--- src/rtl/ring_phase_monitor.sv ---
// ring_phase_monitor
//
// Clocked observer for a self-timed inverter/buffer oscillator ring. Every ring node goes through
// a two-flop synchronizer. The synchronized word is then decoded as a Johnson-style wavefront
// into a phase number 0..2N-1. The block checks that consecutive phases advance legally, locks
// after LOCK_CNT good samples, counts completed oscillation periods and latches faults.
//
// Ports:
//   clk          sampling clock
//   rst          asynchronous, active-high reset
//   ring_in      raw ring node values (asynchronous); bit 0 is the inverter output
//   clear        synchronous; clears fault, period count and lock, re-enters acquisition
//   phase        decoded phase 0..2N-1 (holds on an illegal sample and while faulted)
//   phase_valid  phase is a legal decode of the current sample
//   locked       monitor is in the run state
//   period_cnt   completed periods since lock, saturating
//   period_tick  one-cycle pulse per completed period
//   fault        sticky fault flag
//   fault_code   {skip, illegal}: 0 none, 1 illegal code, 2 skip/backward, 3 both
//
// While faulted, phase is frozen and phase_valid reads 0, because the held phase no longer
// describes the current sample.

module ring_phase_monitor #(
    parameter int unsigned N        = 10,
    parameter int unsigned MAX_STEP = 1,
    parameter int unsigned LOCK_CNT = 4,
    parameter int unsigned CNT_W    = 16,
    localparam int unsigned PW      = $clog2(2 * N)
) (
    input  logic             clk,
    input  logic             rst,
    input  logic [N-1:0]     ring_in,
    input  logic             clear,
    output logic [PW-1:0]    phase,
    output logic             phase_valid,
    output logic             locked,
    output logic [CNT_W-1:0] period_cnt,
    output logic             period_tick,
    output logic             fault,
    output logic [1:0]       fault_code
);

    localparam int unsigned TwoN = 2 * N;

    typedef enum logic [1:0] {
        StAcquire,
        StRun,
        StFault
    } state_e;

    // Node pattern of phase p: a front of ones fills from bit 0, then a front of zeros follows it.
    function automatic logic [N-1:0] phase_pattern(input int unsigned p);
        logic [N-1:0] pat;
        for (int unsigned k = 0; k < N; k++) begin
            pat[k] = (p <= N) ? (k < p) : (k >= p - N);
        end
        return pat;
    endfunction

    logic [N-1:0]     sync1_q, s_q;
    state_e           state_q, state_d;
    logic [7:0]       lock_cnt_q, lock_cnt_d, lock_inc;
    logic             prev_valid_q, prev_valid_d;
    logic [PW-1:0]    p_prev_q, p_prev_d;
    logic [PW-1:0]    phase_q, phase_d;
    logic             phase_valid_q, phase_valid_d;
    logic [CNT_W-1:0] period_cnt_q, period_cnt_d;
    logic             period_tick_q, period_tick_d;
    logic [1:0]       fault_code_q, fault_code_d;

    logic             dec_legal;
    logic [PW-1:0]    dec_phase;
    logic [PW:0]      diff_raw, diff;
    logic             in_step, wrap;

    // Decode: at most one pattern can match, so the last-match-wins loop is unambiguous.
    always_comb begin
        dec_legal = 1'b0;
        dec_phase = '0;
        for (int unsigned p = 0; p < TwoN; p++) begin
            if (s_q == phase_pattern(p)) begin
                dec_legal = 1'b1;
                dec_phase = PW'(p);
            end
        end
    end

    // Forward distance modulo 2N from the previous legal phase.
    assign diff_raw = {1'b0, dec_phase} + (PW + 1)'(TwoN) - {1'b0, p_prev_q};
    assign diff     = (diff_raw >= (PW + 1)'(TwoN)) ? diff_raw - (PW + 1)'(TwoN) : diff_raw;
    assign in_step  = !prev_valid_q || (diff <= (PW + 1)'(MAX_STEP));
    // The path wraps through 2N-1 -> 0 when the unreduced landing point reaches 2N.
    assign wrap     = prev_valid_q && (({1'b0, p_prev_q} + diff) >= (PW + 1)'(TwoN));
    assign lock_inc = lock_cnt_q + 8'd1;

    always_comb begin
        state_d       = state_q;
        lock_cnt_d    = lock_cnt_q;
        prev_valid_d  = prev_valid_q;
        p_prev_d      = p_prev_q;
        phase_d       = phase_q;
        phase_valid_d = 1'b0;
        period_cnt_d  = period_cnt_q;
        period_tick_d = 1'b0;
        fault_code_d  = fault_code_q;

        if (state_q != StFault || clear) begin
            phase_valid_d = dec_legal;
            if (dec_legal) begin
                phase_d = dec_phase;
            end
        end

        if (clear) begin
            state_d      = StAcquire;
            lock_cnt_d   = '0;
            prev_valid_d = 1'b0;
            period_cnt_d = '0;
            fault_code_d = 2'b00;
        end else begin
            if (dec_legal && state_q != StFault) begin
                prev_valid_d = 1'b1;
                p_prev_d     = dec_phase;
            end
            case (state_q)
                StAcquire: begin
                    if (dec_legal && in_step) begin
                        if (lock_inc == 8'(LOCK_CNT)) begin
                            state_d    = StRun;
                            lock_cnt_d = '0;
                        end else begin
                            lock_cnt_d = lock_inc;
                        end
                    end else begin
                        lock_cnt_d = '0;
                    end
                end
                StRun: begin
                    if (!dec_legal || !in_step) begin
                        state_d      = StFault;
                        fault_code_d = {dec_legal & ~in_step, ~dec_legal};
                    end else if (wrap) begin
                        period_tick_d = 1'b1;
                        if (period_cnt_q != '1) begin
                            period_cnt_d = period_cnt_q + CNT_W'(1);
                        end
                    end
                end
                StFault: ;
                default: state_d = StAcquire;
            endcase
        end
    end

    always_ff @(posedge clk or posedge rst) begin
        if (rst) begin
            sync1_q       <= '0;
            s_q           <= '0;
            state_q       <= StAcquire;
            lock_cnt_q    <= '0;
            prev_valid_q  <= 1'b0;
            p_prev_q      <= '0;
            phase_q       <= '0;
            phase_valid_q <= 1'b0;
            period_cnt_q  <= '0;
            period_tick_q <= 1'b0;
            fault_code_q  <= 2'b00;
        end else begin
            sync1_q       <= ring_in;
            s_q           <= sync1_q;
            state_q       <= state_d;
            lock_cnt_q    <= lock_cnt_d;
            prev_valid_q  <= prev_valid_d;
            p_prev_q      <= p_prev_d;
            phase_q       <= phase_d;
            phase_valid_q <= phase_valid_d;
            period_cnt_q  <= period_cnt_d;
            period_tick_q <= period_tick_d;
            fault_code_q  <= fault_code_d;
        end
    end

    assign phase       = phase_q;
    assign phase_valid = phase_valid_q;
    assign locked      = (state_q == StRun);
    assign fault       = (state_q == StFault);
    assign period_cnt  = period_cnt_q;
    assign period_tick = period_tick_q;
    assign fault_code  = fault_code_q;

endmodule

--- config.mk ---
export PLATFORM = asap7
export DESIGN_NAME = ring_phase_monitor
export DESIGN_NICKNAME = d
export VERILOG_FILES = /design/src/rtl/ring_phase_monitor.sv
export SDC_FILE = /design/constraint.sdc
export NUM_CORES = 1
export LEC_CHECK = 0
export ABC_AREA = 1
export ABC_CLOCK_PERIOD_IN_PS = 840
export BUFFER_PORTS_ARGS = -buffer_cell BUFx2_ASAP7_75t_R
export CAP_MARGIN = 0
export CORE_ASPECT_RATIO = 0.5
export CORE_MARGIN = 0.75
export CORE_UTILIZATION = 50
export CORNER = WC
export DETAILED_ROUTE_END_ITERATION = 8
export HOLD_SLACK_MARGIN = 8.0
export PLACE_DENSITY = 0.73
export SLEW_MARGIN = 20
export SYNTH_ARGS = -nofsm -noshare
export SYNTH_HDL_FRONTEND = slang
export SYNTH_SLANG_ARGS = --single-unit
--- constraint.sdc ---
# times in ps, capacitances in fF
create_clock -name clk -period 840 [get_ports clk]
set_input_delay 168 -clock clk [delete_from_list [all_inputs] [get_ports clk]]
set_output_delay 168 -clock clk [all_outputs]
set_load 2 [all_outputs]
==> results of run 1 <==
-- worst max-delay path: cells and delay by family (launching register included) --
family / cells / cell delay [ps]
AOI/OAI and AO/OA: 6 / 211
xor gates and xnor gates: 2 / 120
buffers and inverters: 2 / 63
DFF: 1 / 117
and+or+nand+nor: 8 / 272
-- power breakdown --
| group | switching [W] | leakage [nW] | internal (W) |
|---|---|---|---|
| clock network | 0.0000245 | 33.0 | 0.0000307 |
| registers | 0.00000411 | 126 | 0.0000488 |
| logic | 0.0000332 | 644 | 0.0000242 |
| total | 0.0000618 | 803 | 0.000104 |
-- routing by layer --
metal,up-vias,global-route usage (%),routed length (µm)
M7,-,0,0
M6,0,0,0
M5,0,2.609,30
M4,45,2.081,83
M3,194,16.58,522
M2,2279,19.12,419
M1,1657,-,-
-- path summary, 6_finish.rpt --
kind	startpoint	endpoint	slack, ps	cells past startpoint
hold / removal	sync1_q[6]	s_q[6]	62	1
hold reg to reg	sync1_q[6]	s_q[6]	62	1
setup / recovery	s_q[3]	period_cnt[7]	22	18
setup reg to reg	s_q[3]	period_cnt[7]	22	18
max in group asynchronous	rst	lock_cnt_q[7]	545	3
min in group asynchronous	rst	period_cnt[11]	120	2
-- cell type report --
| cell class | count | area, µm² |
|---|---|---|
| clock buffer | 14 | 1.750 |
| sequential | 61 | 23.12 |
| tap | 56 | 1.633 |
| tie | 61 | 2.668 |
| timing repair buffer | 88 | 6.721 |
| fill | 639 | 44.78 |
| clock inverter | 2 | 0.1458 |
| multi-input combinational | 296 | 33.24 |
| inverter | 87 | 3.922 |
-- synth_stat cells (all sizes together) --
master     count
AND3          22
OR2            3
AO31           1
OR3            3
OAI22          2
AND4           3
NOR3           6
AND5           2
OAI21         22
OA21           3
AOI22          1
XNOR2          3
AO32           2
DFFASRHQN     61
BUF           12
NOR2          72
INV           87
AND2          20
AO21          28
XOR2          11
TIEHI          1
NAND2         46
NAND3         23
AOI21         23
-- timing repair --
| item | 4_1_cts | 5_1_grt |
|---|---|---|
| gates resized for setup | 0 | 15 |
| setup buffers | 0 | 21 |
| setup endpoints to repair | 0 | 24 |
-- cells by family after synthesis --
family	share of synthesized area (%)
buffers and inverters	8.654
other	0.07172
AND/OR/NAND/NOR	35.07
AO/OA/AOI/OAI	14.61
flip-flops	37.92
XOR/XNOR	3.682
-- stage by stage --
step,setup TNS [ps],area (µm²)
after global placement,0,68.92
final,0,73.21
after CTS,0,70.82
after detailed placement,0,68.92
after floorplan,0,63.61
after global routing,-66.72,73.21
-- sequential cells by signal, indices dropped and copies added (netlist names) --
| signal | flops |
|---|---|
| prev_valid_q | 1 |
| period_tick | 1 |
| p_prev_q | 5 |
| state_q | 2 |
| phase | 5 |
| s_q | 10 |
| lock_cnt_q | 8 |
| fault_code | 2 |
| phase_valid | 1 |
| period_cnt | 16 |
| sync1_q | 10 |
==> metrics.md, run 1 <==
| Metric | Value |
|---|---|
| Placer Congestion | `0.5561` |
| Worst-skew pair later-pin latency | `89 ps` |
| Die width | `17.12 µm` |
| CTS sink count | `61` |
| Hold slack | `61.94 ps` |
| Pre-CTS setup slack | `20.46 ps` |
| Largest net degree at the start of global routing | `41` |
| Maximum VDD drop | `0.0008647 V` |
| First-pass GRT wire length | `1.721 mm` |
| Starting density of the core | `51.69%` |
| Cell Rows | `28` |
| Most common cell after layout, fill and taps aside | `INVx1` |
| CTS buffer count | `9` |
| Post-DP HPWL | `798.4 µm` |
| CTS max path bufs | `2` |
| Final period util | `97.33%` |
| Unique masters post-synth | `37` |
| Number of synthesized register bits | `61` |
| Worst-path clk slew | `32 ps` |
| Critical Path RT | `902 ps` |
| Cell Chain, Critical Path | `NAND2x1 > NOR2x2 > NAND3x2 > OAI21x1 > NOR2x1 > XOR2x2 > NOR2x1 > AOI21x1 > INVx1 > OAI21x1 > NAND2x1 > OAI21x1 > XNOR2x2 > AOI21x1 > NOR3x2 > BUFx6f > AO21x1 > NOR2x2` |
| Height of the die | `9.309 µm` |
| Least-Margin Pin Slew | `183.4 ps` |
| # setup viols final | `0` |
| Clk root buf | `BUFx4` |
| Leakage | `803.2 nW` |
| I/O pin total | `40` |
| Relative slew margins | `42.68%` |
| Vias in the first global route | `3833` |
| Sequential share of the synthesized area | `37.92%` |
| H-tree levels | `3` |
| Netlist Area Pre-Place | `60.99 µm²` |
| Slack of the critical path | `22.41 ps` |
| CP Launch Type | `flop` |
| Worst-path fanout max | `14` |
| Vias post-DR | `4175` |
| Fin. Hold Viols | `0` |
| Hold/Removal Path Class | `reg2reg` |
| Most frequent CP cell | `OAI21x1` |
| Layout Cells excl Fill | `665` |
| Status | `completed` |
| Worst Skew | `5.628 ps` |
| Dominant cells by area after synthesis | `DFFASRHQNx1, NOR2x1, NAND2x1` |
| Core area | `118.0 µm²` |
| Area grow syn2layout | `20.03%` |
| Gr ovfl total | `0` |
| Crit path max-delay cell type | `DFFASRHQNx1` |
| Ant diodes | `0` |
| Final WL | `1.055 mm` |
| Synth Instances | `457` |
| Post-placement cell count | `628` |
| GRT Util Overall | `8.289%` |
| Power per cell area | `2272 nW/µm²` |
| Mean Syn Cell Area | `0.1335 µm²` |
| Share of cells above drive strength 1 | `30.21%` |
| Commonest cells after routing, fill and taps aside | `INVx1, BUFx2, DFFASRHQNx1, TIEHIx1, NOR2x1` |
| Crit-path max cell delay | `117 ps` |
| Cell taking the most area after synthesis | `DFFASRHQNx1` |
| DRT antenna net count | `0` |
| Port Buffers | `39` |
| Wirelength per Cell | `1.586 µm` |
| CTS tree | `built` |
| Yosys top cell area share | `37.92%` |
| Vias/cell | `6.278` |
| Layout Utilization | `62.05%` |
| Drt pass-1 iters | `4` |
| Worst EP arrival | `879 ps` |
| Total die area | `159.4 µm²` |
| CP Class | `reg2reg` |
| RSZ-0062 raised after global routing | `true` |
| Max_cap viols | `0` |
| Max Transition Viols Final | `0` |
| # DRC | `0` |
| # hold bufs at CTS | `0` |
| Worst Setup End Kind | `flop` |
| Drt first-iter violations | `75` |
| Min Tclk post-route | `817.6 ps` |
| Max Clk Rate | `1223 MHz` |
| YS warnings | `1` |
| Power after layout | `0.0001663 W` |
| Fin nets | `617` |
No activity file was read; power rests on OpenSTA's default activity.
==> run 2, diff against run 1 <==
--- a/config.mk
+++ b/config.mk
@@ -16,6 +16,7 @@
 export DETAILED_ROUTE_END_ITERATION = 8
 export HOLD_SLACK_MARGIN = 8.0
 export PLACE_DENSITY = 0.73
+export RECOVER_POWER = 25
 export SLEW_MARGIN = 20
 export SYNTH_ARGS = -nofsm -noshare
 export SYNTH_HDL_FRONTEND = slang
==> metrics.md, run 2 (synthesis results as in run 1) <==
| Metric | Value |
|---|---|
| Ant diodes | `0 (unchanged)` |
| # fillers | `640 (+0.16%)` |
| Pre-CTS setup slack | `20.46 ps (unchanged)` |
| Hold-critical path depth | `1 (unchanged)` |
| Worst Hold End | `s_q[6]` |
| Comb pwr share | `34.9% (about the same)` |
| Status | `finished with violations` |
| Cell Chain, Critical Path | `NAND2x1 > NOR2x2 > NAND3x2 > OAI21x1 > NOR2x1 > XOR2x2 > NOR2x1 > AOI21x1 > INVx1 > OAI21x1 > NAND2x1 > OAI21x1 > XNOR2x2 > AOI21x1 > NOR3x2 > BUFx6f > AO21x1 > NOR2x2` |
| H-tree levels | `3 (unchanged)` |
| Area grow syn2layout | `19.99% (about the same)` |
| Core area | `118.0 µm² (unchanged)` |
| Worst Setup End Kind | `flop` |
| CP Launch Type | `flop` |
| Int Pwr | `0.0001038 W (about the same)` |
| CTS sink count | `61 (unchanged)` |
| Switching Share | `37.14% (about the same)` |
| Post-DP HPWL | `798.4 µm (unchanged)` |
| Final WL | `1.055 mm (unchanged)` |
| Min Tclk post-route | `817.6 ps (unchanged)` |
| Max reg flops | `16 (unchanged)` |
| Vias in the first global route | `3833 (unchanged)` |
| Final period util | `97.33% (unchanged)` |
| Commonest cells after routing, fill and taps aside | `INVx1, BUFx2, DFFASRHQNx1, TIEHIx1, NOR2x1` |
| Drt pass-1 iters | `4 (unchanged)` |
| Clk root buf | `BUFx4` |
| CP Class | `reg2reg` |
| Max_cap viols | `0 (unchanged)` |
| Leakage | `802.5 nW (about the same)` |
| Fin. Hold Viols | `0 (unchanged)` |
| CTS tree | `built` |
| CTS buffer count | `9 (unchanged)` |
| Drt first-iter violations | `75 (unchanged)` |
| Vias/cell | `6.278 (unchanged)` |
| Share of cells above drive strength 1 | `30.05% (-0.16 points)` |
| Finished Cell Area | `73.18 µm² (about the same)` |
| Max Transition Viols Final | `41 (+41)` |
| Total die area | `159.4 µm² (unchanged)` |
| Cell Rows | `28 (unchanged)` |
| CTS max path bufs | `2 (unchanged)` |
| Flop pwr share | `31.9% (about the same)` |
| Port Buffers | `39 (unchanged)` |
| Worst-path fanout max | `14 (unchanged)` |
| Vias post-DR | `4175 (unchanged)` |
| # DRC | `0 (unchanged)` |
| Failing checks | `max-slew violations` |
| RSZ-0062 raised after global routing | `true` |
| Critical Path RT | `902 ps (about the same)` |
| Relative slew margins | `-65.88% (-110 points)` |
| Power per cell area | `2273 nW/µm² (about the same)` |
| Crit-path max cell delay | `117 ps (about the same)` |
| Fin nets | `617 (unchanged)` |
| Worst-path clk slew | `32 ps (about the same)` |
| Most frequent CP cell | `OAI21x1` |
| FF-to-FF path depth | `18 (unchanged)` |
| Least-Margin Pin Slew | `530.8 ps (+347.4 ps)` |
| Worst R2R End | `period_cnt[7]` |
| Worst EP arrival | `879 ps (about the same)` |
| Psw | `0.00006177 W (about the same)` |
| Hold slack | `61.94 ps (unchanged)` |
| RR Startpoint | `s_q[3]` |
| Crit path max-delay cell type | `DFFASRHQNx1` |
| Slack of the critical path | `22.41 ps (unchanged)` |
| I/O pin total | `40 (unchanged)` |
| Hold/Removal Path Class | `reg2reg` |
| Max Clk Rate | `1223 MHz (unchanged)` |
| # hold bufs at CTS | `0 (unchanged)` |
| First-pass GRT wire length | `1.721 mm (unchanged)` |
| Startpoint of the worst hold path | `sync1_q[6]` |
| Wirelength per Cell | `1.586 µm (unchanged)` |
| Starting density of the core | `51.69% (unchanged)` |
| Setup total negative slack | `0 ps (unchanged)` |
| Most common cell after layout, fill and taps aside | `INVx1` |
| Placer Congestion | `0.5561 (unchanged)` |
| Worst Skew | `5.628 ps (unchanged)` |
| GRT Util Overall | `8.289% (unchanged)` |
| Largest net degree at the start of global routing | `41 (unchanged)` |
| Reg2Reg Setup Slack | `22 ps (about the same)` |
| Die width | `17.12 µm (unchanged)` |
| Height of the die | `9.309 µm (unchanged)` |
| Area of placed instances | `68.92 µm² (unchanged)` |
| Gr ovfl total | `0 (unchanged)` |
| Clk pwr share | `33.2% (about the same)` |
| Worst-skew pair later-pin latency | `89 ps (about the same)` |
| Maximum VDD drop | `0.0008648 V (about the same)` |
| DRT antenna net count | `0 (unchanged)` |
| # setup viols final | `0 (unchanged)` |
==> run 2: cell types whose count changed in the layout (fill, tap and decap cells not counted) <==
cell and change:
INVx1 +1, INVx3 -1
==> run 2: what timing repair did <==
action / 4_1_cts / 5_1_grt
resized for setup: 0 / 15
setup buffers: 0 / 21
setup endpoints to repair: 0 / 24
==> run 2: power groups by stage <==
stage	combinational, W	clock (W)	sequential (W)
after floorplan	0.0000475	0	0.0000538
after global placement	0.0000545	0	0.0000542
after detailed placement	0.0000549	0	0.0000542
after CTS	0.0000551	0.0000562	0.0000530
after global routing	0.0000612	0.0000582	0.0000534
final	0.0000581	0.0000552	0.0000531
==> run 2: how the worst max path moves through the flow <==
stage	start	to	slack, ps	cells past startpoint
finish	s_q[3]	period_cnt[7]	22	18
global route	s_q[3]	lock_cnt_q[0]	-9	19
CTS	s_q[9]	lock_cnt_q[0]	14	19
detailed placement	s_q[9]	lock_cnt_q[0]	20	19
global placement	s_q[9]	lock_cnt_q[0]	25	19
floorplan	s_q[8]	period_cnt[0]	21	19
==> run 2: layer usage <==
metal	vias up	GRT usage, %	routed length, µm
M1	1657	-	-
M2	2279	19.12	419
M3	194	16.58	522
M4	45	2.081	83
M5	0	2.609	30
M6	0	0	0
M7	-	0	0
==> run 2: per-stage QoR <==
step / utilization (%) / cells / power (W)
2_1_floorplan: - / 517 / 0.0001014
3_3_place_gp: 58.42 / 628 / 0.0001087
3_5_place_dp: 58.42 / 628 / 0.0001091
4_1_cts: 60.02 / 644 / 0.0001644
5_1_grt: 62.02 / 665 / 0.0001727
6_report: 62.02 / 665 / 0.0001663
==> run 2: layout make-up <==
type | count | area [µm²] | share of cell area (%)
well taps | 56 | 1.633 | 2.232
inverters | 87 | 3.893 | 5.320
flip-flops and latches | 61 | 23.12 | 31.60
clock buffers | 14 | 1.750 | 2.391
clock inverters | 2 | 0.1458 | 0.1992
tie cells | 61 | 2.668 | 3.646
repair buffers | 88 | 6.721 | 9.185
multi-input cells | 296 | 33.24 | 45.43
==> run 2: worst max-delay path: cells and delay by family, from the launching register on <==
family                 cells  cell delay, ps
AO/OA/AOI/OAI              6             211
XOR/XNOR                   2             120
buffers and inverters      2              63
flip-flops                 1             117
AND/OR/NAND/NOR            8             272
==> run 3, diff against run 2 <==
--- a/config.mk
+++ b/config.mk
@@ -6,9 +6,9 @@
 export NUM_CORES = 1
 export LEC_CHECK = 0
 export ABC_AREA = 1
-export ABC_CLOCK_PERIOD_IN_PS = 840
+export ABC_CLOCK_PERIOD_IN_PS = 750
 export BUFFER_PORTS_ARGS = -buffer_cell BUFx2_ASAP7_75t_R
-export CAP_MARGIN = 0
+export CAP_MARGIN = 5
 export CORE_ASPECT_RATIO = 0.5
 export CORE_MARGIN = 0.75
 export CORE_UTILIZATION = 50
==> constraint.sdc (replaced) <==
# times in ps, capacitances in fF
create_clock -name clk -period 750 [get_ports clk]
set_input_delay 150 -clock clk [delete_from_list [all_inputs] [get_ports clk]]
set_output_delay 150 -clock clk [all_outputs]
set_load 2 [all_outputs]
==> metrics.md, run 3 (synthesis results as in run 1) <==
| Metric | Value |
|---|---|
| Ant diodes | `0 (unchanged)` |
| Worst EP arrival | `867 ps (-12 ps)` |
| FF-to-FF path depth | `21 (+3)` |
| CP Class | `reg2reg` |
| Max Transition Viols Final | `40 (-2.4%)` |
| Total die area | `159.4 µm² (unchanged)` |
| Final WL | `1.145 mm (+8.5%)` |
| GRT Util Overall | `9.228% (+0.94 points)` |
| Fin nets | `664 (+7.6%)` |
| Largest net degree at the start of global routing | `40 (-2.4%)` |
| Share of cells above drive strength 1 | `35.37% (+5.3 points)` |
| Fin. Hold Viols | `0 (unchanged)` |
| Area grow syn2layout | `27.52%` |
| CTS sink count | `61 (unchanged)` |
| Cell Rows | `28 (unchanged)` |
| # fillers | `609 (-4.8%)` |
| Footprint of the multi-input gates | `34.20 µm² (+2.9%)` |
| Hold/Removal Path Class | `in2reg` |
| Layout Utilization | `65.92% (+3.9 points)` |
| Reg2Reg Setup Slack | `-57 ps (-80 ps)` |
| Placer Congestion | `0.5778 (+3.9%)` |
| Layout Cells excl Fill | `712 (+7.1%)` |
| Worst Setup End Kind | `flop` |
| Failing checks | `max-slew violations, negative setup slack` |
| Die width | `17.12 µm (unchanged)` |
| CP Launch Type | `flop` |
| Worst R2R End | `lock_cnt_q[2]` |
| Worst-skew pair later-pin latency | `93 ps (+4 ps)` |
| DRT antenna net count | `0 (unchanged)` |
| Vias/cell | `6.264 (-0.23%)` |
| I/O pin total | `40 (unchanged)` |
| Register area | `23.12 µm² (unchanged)` |
| H-tree levels | `3 (unchanged)` |
| Vias post-DR | `4460 (+6.8%)` |
| Most common cell after layout, fill and taps aside | `BUFx2` |
| Power per cell area | `2393 nW/µm² (+5.3%)` |
| # DRC | `0 (unchanged)` |
| M4 wire length | `89 µm (+7.2%)` |
| Least-Margin Pin Slew | `524.4 ps (-6.418 ps)` |
| RSZ-0062 raised after global routing | `true` |
| Routed wl M3 | `565 µm (+8.2%)` |
| Clk root buf | `BUFx4` |
| Port Buffers | `39 (unchanged)` |
| M2 Routed Length | `453 µm (+8.1%)` |
| CTS buffer count | `9 (unchanged)` |
| Core area | `118.0 µm² (unchanged)` |
| Maximum VDD drop | `0.001527 V (+77%)` |
| Max Clk Rate | `1239 MHz (+1.3%)` |
| Leakage | `902.7 nW (+12%)` |
| Power after layout | `0.0001861 W (+12%)` |
| Startpoint of the worst hold path | `ring_in[5]` |
| Final period util | `107.6% (+10 points)` |
| Max_cap viols | `0 (unchanged)` |
| Hold slack | `54.23 ps (-7.715 ps)` |
| Relative slew margins | `-63.87% (+2.0 points)` |
| Height of the die | `9.309 µm (unchanged)` |
| Min Tclk post-route | `807.2 ps (-10.37 ps)` |
| Drt first-iter violations | `99 (+32%)` |
| Worst-path clk slew | `35 ps (+3 ps)` |
| Worst-path fanout max | `4 (-10)` |
| Wirelength per Cell | `1.608 µm (+1.4%)` |
| Starting density of the core | `51.69% (unchanged)` |
| Slack of the critical path | `-57.22 ps (-79.63 ps)` |
| RR Startpoint | `s_q[3]` |
| Worst Hold End | `sync1_q[5]` |
| Critical Path RT | `810 ps (-92 ps)` |
| Status | `finished with violations` |
| Post-placement cell count | `678 (+8.0%)` |
| Max reg flops | `16 (unchanged)` |
| Vias in the first global route | `4185 (+9.2%)` |
| Post-DP HPWL | `856.4 µm (+7.3%)` |
| CTS tree | `built` |
| Gr ovfl total | `0 (unchanged)` |
| Worst Skew | `6.500 ps (+0.8726 ps)` |
| Drt pass-1 iters | `4 (unchanged)` |
| Commonest cells after routing, fill and taps aside | `BUFx2, INVx1, DFFASRHQNx1, TIEHIx1, NOR2x1` |
| First-pass GRT wire length | `1.906 mm (+11%)` |
| Hold-critical path depth | `1 (unchanged)` |
| CTS max path bufs | `2 (unchanged)` |
| # setup viols final | `29 (+29)` |
[run 3: cell count changes in the layout (fill, tap and decap cells not counted), moves of 2 or more]
cell     delta
BUFx2      +24
BUFx3      +13
BUFx6f      +6
NOR2x1      -3
NOR2x2      +3
BUFx10      -2
INVx1       -2
INVx2       +2
INVx4       +2
INVx5       +2
NAND2x1     +2
NAND2x2     -2
NOR3x2      +2
[run 3: what timing repair did]
| item | 4_1_cts | 5_1_grt |
|---|---|---|
| setup endpoints to repair | 29 | 29 |
| hold endpoints to repair | 0 | 0 |
| setup buffers | 11 | 4 |
| gates cloned | 3 | 0 |
| gates resized for setup | 19 | 10 |
| pin swaps | 46 | 37 |
| hold buffers | 0 | 0 |
[run 3: layer usage]
| layer | vias up | track usage [%] | share of wire, % |
|---|---|---|---|
| M1 | 1756 | - | - |
| M7 | - | 0 | 0 |
| M4 | 43 | 2.323 | 7.8 |
| M3 | 201 | 18.27 | 49 |
| M6 | 0 | 0 | 0 |
| M5 | 0 | 2.714 | 3.2 |
| M2 | 2460 | 21.66 | 40 |
[run 3: worst max-delay path by stage]
stage | start | depth (start not counted) | to
6_report | s_q[3] | 21 | lock_cnt_q[2]
5_1_grt | s_q[3] | 21 | lock_cnt_q[3]
4_1_cts | s_q[3] | 21 | state_q[0]
3_5_place_dp | s_q[5] | 18 | period_cnt[2]
3_3_place_gp | s_q[5] | 18 | period_cnt[7]
2_1_floorplan | s_q[1] | 17 | period_cnt[0]
[run 3: cell type report]
type | count | share of cell area (%)
well taps | 56 | 2.100
clock buffers | 10 | 1.406
inverters | 87 | 5.043
clock inverters | 6 | 0.7312
repair buffers | 132 | 13.57
tie cells | 61 | 3.431
flip-flops and latches | 61 | 29.73
multi-input cells | 299 | 43.98
[run 3: where the power goes]
group	switching, W	internal, W	total (W)
combinational	0.0000391	0.0000317	0.0000715
sequential	0.00000447	0.0000546	0.0000592
clock	0.0000313	0.0000240	0.0000554
total	0.0000749	0.000110	0.000186
[run 3: critical path, stage by stage (launching register included)]
cell	delay [ps]
DFFASRHQNx1	112
BUFx3	45
NOR2x2	29
BUFx3	34
AND3x4	42
NAND2x2	14
AND2x4	29
NAND2x1	19
NOR2x1	25
NAND2x1	32
NOR2x1	24
NOR2x1	28
NAND2x1	27
NAND3x1	26
NAND2x1	27
OAI21x1	35
BUFx3	41
XOR2x2	43
OAI21x1	24
NAND2x1	28
OR3x1	64
OAI21x1	26
[run 3: metrics by stage]
step | TNS, ps | area [µm²] | worst slack [ps]
after floorplan | -808.8 | 63.70 | -63.84
after global placement | -1674 | 72.78 | -74.46
after detailed placement | -1812 | 72.78 | -79.24
after CTS | -1205 | 76.91 | -51.81
after global routing | -2286 | 77.77 | -90.61
final | -1325 | 77.77 | -57.22
